### src/rtl/tlight_pkg.sv
// Shared lamp encodings, monitor state/pattern types and default phase timings
// used by the traffic-light controller, the monitor and their benches.
package tlight_pkg;

    localparam logic [2:0] RED    = 3'b100;
    localparam logic [2:0] YELLOW = 3'b010;
    localparam logic [2:0] GREEN  = 3'b001;

    localparam int YELLOW_CYCLES_DEF    = 3;
    localparam int RED_GREEN_CYCLES_DEF = 15;

    typedef enum logic [2:0] {
        SYNC = 3'd0,
        YYU  = 3'd1,
        YY1  = 3'd2,
        RG   = 3'd3,
        YY2  = 3'd4,
        GR   = 3'd5
    } tlm_state_t;

    // Pattern labels carry a prefix so they do not collide with the state names.
    typedef enum logic [1:0] {
        PAT_ILL = 2'd0,
        PAT_YY  = 2'd1,
        PAT_RG  = 2'd2,
        PAT_GR  = 2'd3
    } tlm_pat_t;

    function automatic tlm_pat_t state_pat(tlm_state_t s);
        case (s)
            YYU, YY1, YY2: return PAT_YY;
            RG:            return PAT_RG;
            GR:            return PAT_GR;
            default:       return PAT_ILL;
        endcase
    endfunction

    function automatic tlm_state_t pat_entry(tlm_pat_t p);
        case (p)
            PAT_YY:  return YYU;
            PAT_RG:  return RG;
            PAT_GR:  return GR;
            default: return SYNC;
        endcase
    endfunction

endpackage

### src/rtl/tlight_pat_decode.sv
// Combinational lamp-pattern decoder: ns/we lamp buses -> tlm_pat_t.
module tlight_pat_decode
    import tlight_pkg::*;
(
    input  logic [2:0] ns,
    input  logic [2:0] we,
    output tlm_pat_t   pat
);

    always_comb begin
        pat = PAT_ILL;
        if (ns == YELLOW && we == YELLOW) pat = PAT_YY;
        else if (ns == RED && we == GREEN) pat = PAT_RG;
        else if (ns == GREEN && we == RED) pat = PAT_GR;
    end

endmodule

### src/rtl/tlight_monitor.sv
// Traffic-light lamp monitor: phase sequence/timing checker and rotation counter.
// Optional err_count output is enabled with `define TLIGHT_MON_ERRCNT_EN.
module tlight_monitor
    import tlight_pkg::*;
#(
    parameter int YELLOW_CYCLES    = YELLOW_CYCLES_DEF,
    parameter int RED_GREEN_CYCLES = RED_GREEN_CYCLES_DEF,
    parameter int ROT_W            = 8
) (
    input  logic             clock,
    input  logic             reset,
    input  logic [2:0]       ns,
    input  logic [2:0]       we,
    input  logic             clear,
    output logic [2:0]       phase,
    output logic             err_illegal,
    output logic             err_seq,
    output logic             err_time,
    output logic             err_any,
    output logic [ROT_W-1:0] rot_count
`ifdef TLIGHT_MON_ERRCNT_EN
   ,output logic [7:0]       err_count
`endif
);

    localparam int DW = $clog2(RED_GREEN_CYCLES + 2);
    localparam logic [DW-1:0] DMAX = '1;
    localparam logic [DW-1:0] YC   = DW'(YELLOW_CYCLES);
    localparam logic [DW-1:0] RGC  = DW'(RED_GREEN_CYCLES);

    tlm_pat_t   pat;
    tlm_state_t state, st_n, succ;
    logic [DW-1:0] dur, dur_n, req;
    logic first, first_n, succ_ok;
    logic ill_n, seq_n, tim_n, rot_inc, any_n;

    tlight_pat_decode u_dec (.ns(ns), .we(we), .pat(pat));

    always_comb begin
        succ    = SYNC;
        succ_ok = 1'b0;
        case (state)
            YYU: if (pat == PAT_RG || pat == PAT_GR) begin succ = pat_entry(pat); succ_ok = 1'b1; end
            YY1: if (pat == PAT_RG) begin succ = RG;  succ_ok = 1'b1; end
            RG:  if (pat == PAT_YY) begin succ = YY2; succ_ok = 1'b1; end
            YY2: if (pat == PAT_GR) begin succ = GR;  succ_ok = 1'b1; end
            GR:  if (pat == PAT_YY) begin succ = YY1; succ_ok = 1'b1; end
            default: ;
        endcase
    end

    always_comb begin
        st_n    = state;
        dur_n   = dur;
        first_n = first;
        ill_n   = 1'b0;
        seq_n   = 1'b0;
        tim_n   = 1'b0;
        rot_inc = 1'b0;
        req     = (state_pat(state) == PAT_YY) ? YC : RGC;
        if (pat == PAT_ILL) begin
            ill_n = 1'b1;
            st_n  = SYNC;
            dur_n = '0;
        end else if (state == SYNC) begin
            st_n    = pat_entry(pat);
            dur_n   = DW'(1);
            first_n = 1'b1;
        end else if (pat == state_pat(state)) begin
            if (dur != DMAX) dur_n = dur + 1'b1;
            tim_n = !first && (dur == req);
        end else if (succ_ok) begin
            // Over-long phases were already flagged while running, so only a short one fires here.
            tim_n   = !first && (dur < req);
            rot_inc = !first && (state == GR);
            st_n    = succ;
            dur_n   = DW'(1);
            first_n = 1'b0;
        end else begin
            seq_n   = 1'b1;
            st_n    = pat_entry(pat);
            dur_n   = DW'(1);
            first_n = 1'b1;
        end
        any_n = ill_n | seq_n | tim_n;
    end

    always_ff @(posedge clock) begin
        if (reset) begin
            state       <= SYNC;
            dur         <= '0;
            first       <= 1'b1;
            err_illegal <= 1'b0;
            err_seq     <= 1'b0;
            err_time    <= 1'b0;
            err_any     <= 1'b0;
            rot_count   <= '0;
        end else begin
            state       <= st_n;
            dur         <= dur_n;
            first       <= first_n;
            err_illegal <= ill_n;
            err_seq     <= seq_n;
            err_time    <= tim_n;
            err_any     <= (err_any & ~clear) | any_n;
            if (clear) rot_count <= '0;
            else if (rot_inc && rot_count != '1) rot_count <= rot_count + 1'b1;
        end
    end

`ifdef TLIGHT_MON_ERRCNT_EN
    always_ff @(posedge clock) begin
        if (reset) err_count <= '0;
        else if (clear) err_count <= {7'd0, any_n};
        else if (any_n && err_count != 8'hFF) err_count <= err_count + 8'd1;
    end
`endif

    assign phase = state;

endmodule

### config.mk
export PLATFORM = asap7
export DESIGN_NAME = tlight_monitor
export DESIGN_NICKNAME = d
export VERILOG_FILES = /design/src/rtl/tlight_pkg.sv /design/src/rtl/tlight_pat_decode.sv /design/src/rtl/tlight_monitor.sv
export SDC_FILE = /design/constraint.sdc
export NUM_CORES = 1
export LEC_CHECK = 0
export BUFFER_PORTS_ARGS = -buffer_cell BUFx2_ASAP7_75t_R
export CAP_MARGIN = 20
export CORE_ASPECT_RATIO = 1.4
export CORE_UTILIZATION = 60
export CORNER = TC
export DETAILED_ROUTE_END_ITERATION = 6
export PLACE_DENSITY = 0.8
export SYNTH_ARGS = -nofsm -noshare
export SYNTH_HDL_FRONTEND = slang
export SYNTH_SLANG_ARGS = --single-unit
export TNS_END_PERCENT = 1
### constraint.sdc
# times in ps, capacitances in fF
create_clock -name clock -period 430 [get_ports clock]
set_input_delay 21.5 -clock clock [delete_from_list [all_inputs] [get_ports clock]]
set_output_delay 21.5 -clock clock [all_outputs]
set_load 0.5 [all_outputs]
==> flow_metrics.py, run 1 <==
metrics = {
    "outcome": {
        "status": "finished clean",
    },
    "flow_run": {
        "drv_cap": 0,
    },
    "min_path": {
        "hold_path.class": "in -> reg",
    },
    "clock_network": {
        "cts_buffers": 3,
        "clk_latency_ps": 48,
        "cts_root_buf": "BUFx2",
        "cts_sinks": 21,
        "path_clk_slew_ps": 39,
        "clockBufferDepth": 2,
        "postCtsResizedCells": 0,
        "hold_buffers": 2,
        "htreeDepth": 1,
        "postCtsSetupBuffers": 0,
        "cts_tree": "built",
    },
    "timing": {
        "worst_slack_ps": 110.2,
        "fin_setup_tns_ps": 0,
        "worst_pin_slew_ps": 99.44,
        "min_period_over_period_pct": 74.37,
        "finalMaxSlewViolations": 0,
        "setup_violations": 0,
        "relSlewSlack_pct": 68.93,
        "hold_viol": 0,
        "rsz0062_at_grt": "no",
        "layout_min_cycle_time_ps": 319.8,
        "fmax_ghz": 3.127,
        "finalClockSkew_ps": 4.497,
    },
    "synth": {
        "synth_top_area_share_pct": 27.74,
        "synth.distinct_cells": 36,
        "synth_common_cells": "21 x DFFHQNx1, 20 x INVx1, 17 x AND2x2",
        "ys_seq_area_share_pct": 27.74,
        "ys_warn_count": 1,
        "avgSynthCellArea_sq_um": 0.1220,
        "synthCells": 181,
        "yosysMostFrequentCell": "DFFHQNx1",
        "async_flop_share_pct": 0,
        "synth_area_sq_um": 22.07,
        "yosys-top-cells-area": "DFFHQNx1 28%, AND2x2 6.7%, AO21x1 5.9%",
        "synth_ff_type": "DFFHQNx1",
        "yosys.area.top_type": "DFFHQNx1",
        "ys_ff_latch": 21,
        "syn_nets": 190,
    },
    "final_layout": {
        "diodes": 0,
        "instances_no_fill": 258,
        "post-route-util_pct": 71.69,
        "fin_nets": 216,
        "drive_gt1_share_pct": 34.47,
        "syn2layout_area_growth_pct": 15.72,
    },
    "global_routing": {
        "grt_pass1_wl_um": 671,
        "grt_overflow": 0,
        "first_global_vias": 1591,
        "grt_max_degree": 14,
        "grt_use_total_pct": 7.727,
    },
    "critical_path": {
        "reg2reg_slack_ps": 110,
        "crit_end": "rot_count[5]",
        "cp.arrival_ps": 367,
        "worstPathMaxFanout": 10,
        "startpoint_type": "register",
        "crit_type": "reg -> reg",
        "r2r_start": "phase[1]",
        "cp-startpoint": "phase[1]",
        "critPathRequiredTime_ps": 478,
        "reg2reg_to": "rot_count[5]",
        "ff2ff_path_depth": 6,
        "worst_setup_path_end_kind": "register",
    },
    "routing": {
        "route.detailed.drc": 0,
        "drt_wl_total_um": 419,
        "first_pass_iters": 2,
        "ant_nets": 0,
        "wire_per_inst_um": 1.624,
        "routed-via-count": 1740,
        "drt_iter0_markers": 47,
        "via_per_inst": 6.744,
    },
    "pwr": {
        "p_total_uw": 117.7,
        "powerDensity_nw_per_um2": 4606,
        "power.leakage_nw": 23.24,
        "ir_drop_mv": 4.653,
    },
    "floorplan": {
        "start_util_pct": 61.95,
        "dieArea_sq_um": 65.39,
        "dieHeight_um": 9.176,
        "num_rows": 26,
        "pin_count": 24,
        "core_area_sq_um": 35.63,
        "die_x_um": 7.126,
    },
    "place": {
        "dpl.cell_count": 251,
        "place_hpwl_um": 336.5,
        "place_ws_ps": 117.0,
        "place_congestion": 0.5098,
        "port_buffers": 23,
    },
}
## registers in the layout, summed over array words and instances (netlist names)
| name | count |
|---|---|
| err_time | 1 |
| phase | 3 |
| err_illegal | 1 |
| err_seq | 1 |
| dur | 5 |
| first | 1 |
| err_any | 1 |
| rot_count | 8 |
## metrics by stage
step / instance area (sq um) / hold WS [ps]
after detailed placement: 24.67 / 47.23
after global placement: 24.67 / 46.38
after global routing: 25.54 / 11.68
after floorplan: 22.07 / 17.97
after CTS: 25.47 / 1.647
final: 25.54 / 12.93
## cell usage in the layout (no fill, tap or decap), types with 3 or more instances in the layout
cell type  count
BUFx2         29
DFFHQNx1      21
INVx1         20
AND2x2        17
AO21x1        15
AND3x1        12
OR3x1         11
NOR2x1         8
NAND2x1        8
OR4x1          6
AOI21x1        6
NAND3x1        4
AO22x1         4
AND4x1         4
AO32x1         4
OA21x2         4
OA211x2        4
INVx2          3
AND5x1         3
OR2x2          3
## worst max-delay path, stage by stage, from the launching register on
cell and delay (ps):
DFFHQNx1 94, XOR2x2 49, AND2x2 24, AND2x2 24, AOI221x1 41, OR3x1 48, OA211x2 37
## power by group
part | leakage (nW) | internal [mW] | switching (mW)
Combinational | 17.7 | 0.00440 | 0.00603
Sequential | 4.61 | 0.0577 | 0.000343
Clock | 0.921 | 0.0302 | 0.0190
Total | 23.2 | 0.0923 | 0.0253
## cell type report
cell class	instances	area [sq um]
Clock buffer	4	0.6561
Fill cell	189	10.09
Inverter	23	1.050
Multi-Input combinational cell	132	14.30
Sequential cell	21	6.124
Tap cell	52	1.516
Timing Repair Buffer	26	1.895
## logic make-up after synthesis
logic type	share of synthesized area, %
simple gates	36.59
compound gates	26.02
buf+inv	7.464
flops	27.74
xor+xnor	2.180
## routing by layer
| metal | track usage, % | wire (um) |
|---|---|---|
| M2 | 15.08 | 140 |
| M3 | 17.17 | 231 |
| M4 | 1.423 | 31 |
| M5 | 3.133 | 15 |
| M6 | 0 | 0 |
| M7 | 0 | 0 |
## worst min path at each step
stage	start	endpoint	slack (ps)	cells after the start
6_report	clear	rot_count[7]	13	4
5_1_grt	clear	rot_count[7]	12	4
4_1_cts	reset	dur[0]	2	3
3_5_place_dp	reset	dur[0]	47	2
3_3_place_gp	reset	dur[0]	46	2
2_1_floorplan	reset	dur[0]	18	1
(Power assumes the default switching activity.)
==> run 2, diff against run 1 <==
- CORE_UTILIZATION: 60 -> 52
- PLACE_DENSITY: 0.8 -> 0.74
- clock period: 430 -> 265 ps (I/O delays scaled with it)
==> run 2 against run 1 <==
Against the previous run:
- sequential cell count did not move
- register-to-register slack got worse by 130 ps
- the flow now finishes with violations (setup timing)
- design area rose by 13%
- sequential share of layout area fell by 2.8 points
- cell count rose by 14%
==> flow_metrics.py, run 2 (synthesized netlist as in run 1, its figures left out) <==
metrics = {
    "outcome": {
        "status": "finished with violations",
        "violations": "setup timing",
    },
    "timing": {
        "fmax_ghz": 3.508,
        "worst_pin_slew_ps": 61.28,
        "layout_min_cycle_time_ps": 285.1,
        "finalMaxSlewViolations": 0,
        "rsz0062_at_grt": "yes",
        "finalClockSkew_ps": 4.420,
        "hold_viol": 0,
        "min_period_over_period_pct": 107.6,
        "relSlewSlack_pct": 80.85,
        "setup_violations": 19,
        "worst_slack_ps": -20.09,
    },
    "pwr": {
        "pwr-share-clk_pct": 33.6,
        "switching_power_uw": 39.85,
        "powerDensity_nw_per_um2": 5866,
        "power_frac_seq_pct": 55.5,
        "ir_drop_mv": 4.113,
        "p_int_uw": 129.5,
        "power.leakage_nw": 30.72,
        "switching_share_pct": 23.53,
        "p_total_uw": 169.4,
        "combPwrFrac_pct": 10.9,
    },
    "critical_path": {
        "worst_setup_path_end_kind": "register",
        "worstPathMaxFanout": 5,
        "cp.arrival_ps": 337,
        "r2r_start": "phase[1]",
        "crit_type": "reg -> reg",
        "critPathRequiredTime_ps": 317,
        "cp-startpoint": "phase[1]",
        "startpoint_type": "register",
    },
    "clock_network": {
        "cts_root_buf": "BUFx2",
        "path_clk_slew_ps": 38,
        "cts_tree": "built",
        "cts_sinks": 21,
        "clockBufferDepth": 2,
        "clk_latency_ps": 48,
        "cts_buffers": 3,
        "htreeDepth": 1,
    },
    "routing": {
        "ant_nets": 0,
        "wl_m2_um": 146,
        "wire_per_inst_um": 1.565,
        "wl_m4_um": 33,
        "first_pass_iters": 2,
        "drt_iter0_markers": 25,
        "via_per_inst": 6.401,
        "routed-via-count": 1882,
        "route.detailed.drc": 0,
        "drt_wl_total_um": 460,
        "wl_m3_um": 255,
    },
    "floorplan": {
        "core_area_sq_um": 41.23,
        "dieArea_sq_um": 72.87,
        "num_rows": 28,
        "dieHeight_um": 9.708,
        "start_util_pct": 53.54,
        "die_x_um": 7.506,
        "pin_count": 24,
    },
    "min_path": {
        "hold_path.class": "in -> reg",
        "hold_path.startpoint": "clear",
    },
    "final_layout": {
        "drive_gt1_share_pct": 45.80,
        "fin_nets": 248,
        "fill_cells": 223,
        "post-route-util_pct": 70.01,
        "instances_no_fill": 294,
        "diodes": 0,
        "syn2layout_area_growth_pct": 30.78,
        "largest_reg_flops": 8,
        "final_cell_mix": "29 x BUFx2, 29 x BUFx3, 21 x DFFHQNx1",
        "regMostFlops": "rot_count",
    },
    "global_routing": {
        "grt_use_total_pct": 8.020,
        "first_global_vias": 1902,
        "grt_overflow": 0,
        "grt_pass1_wl_um": 796,
        "grt_max_degree": 13,
    },
    "place": {
        "place_congestion": 0.4983,
        "place_hpwl_um": 379.2,
        "port_buffers": 23,
        "dpl.cell_count": 286,
    },
    "flow_run": {
        "drv_cap": 0,
    },
}
## run 2: cell types whose count changed in the layout (fill, tap and decap cells not counted), sizes merged
cell / change
BUF: +32
## run 2: critical path, stage by stage, from the launching register on
cell	delay, ps
DFFHQNx1	77
BUFx3	29
NOR2x1	10
OR3x1	33
OR4x1	38
AO21x2	33
OA211x2	38
AO32x1	30
## run 2: power groups by stage
stage | Clock [mW] | Sequential, mW | Combinational (mW)
global route | 0.0600 | 0.0940 | 0.0193
CTS | 0.0574 | 0.0941 | 0.0185
detailed placement | 0 | 0.0983 | 0.0177
floorplan | 0 | 0.0982 | 0.0108
global placement | 0 | 0.0983 | 0.0174
finish | 0.0569 | 0.0941 | 0.0184
## run 2: what timing repair did
item / 4_1_cts / 5_1_grt
gates resized for setup: 7 / 3
setup buffers: 1 / 0
endpoints found under the setup margin: 19 / 19
hold buffers: 3 / 0
pin swaps: 16 / 10
hold endpoints to repair: 3 / 0
## run 2: path summary, 6_finish.rpt
| path | slack (ps) | depth (start not counted) | end |
|---|---|---|---|
| max | -20 | 7 | phase[2] |
| max reg2reg | -20 | 7 | phase[2] |
| min | 5 | 4 | rot_count[7] |
| min reg2reg | 60 | 1 | rot_count[7] |
## run 2: per-layer routing
metal | up-vias | GRT usage, % | part of all wire, %
M1 | 763 | - | -
M2 | 1002 | 14.68 | 32
M3 | 99 | 18.29 | 55
M4 | 18 | 1.504 | 7.2
M5 | 0 | 3.838 | 5.4
M6 | 0 | 0 | 0
M7 | - | 0 | 0
## run 2: metrics by stage
stage | area (sq um) | setup WS, ps | hold WS [ps] | setup TNS (ps)
after floorplan | 22.19 | -7.897 | 9.717 | -50.61
after global placement | 27.73 | -15.94 | 37.20 | -147.7
after detailed placement | 27.73 | -21.02 | 37.57 | -236.6
after CTS | 28.78 | -18.21 | 4.895 | -148.2
after global routing | 28.87 | -26.89 | 5.176 | -306.4
final | 28.87 | -20.09 | 5.363 | -171.0
## run 2: final cells by class
class,instances,area (sq um),share of cell area [%]
inverters,23,1.079,3.737
multi-input cells,132,14.74,51.06
flip-flops and latches,21,6.124,21.21
clock buffers,4,0.4228,1.465
repair buffers,58,4.870,16.87
well taps,56,1.633,5.657
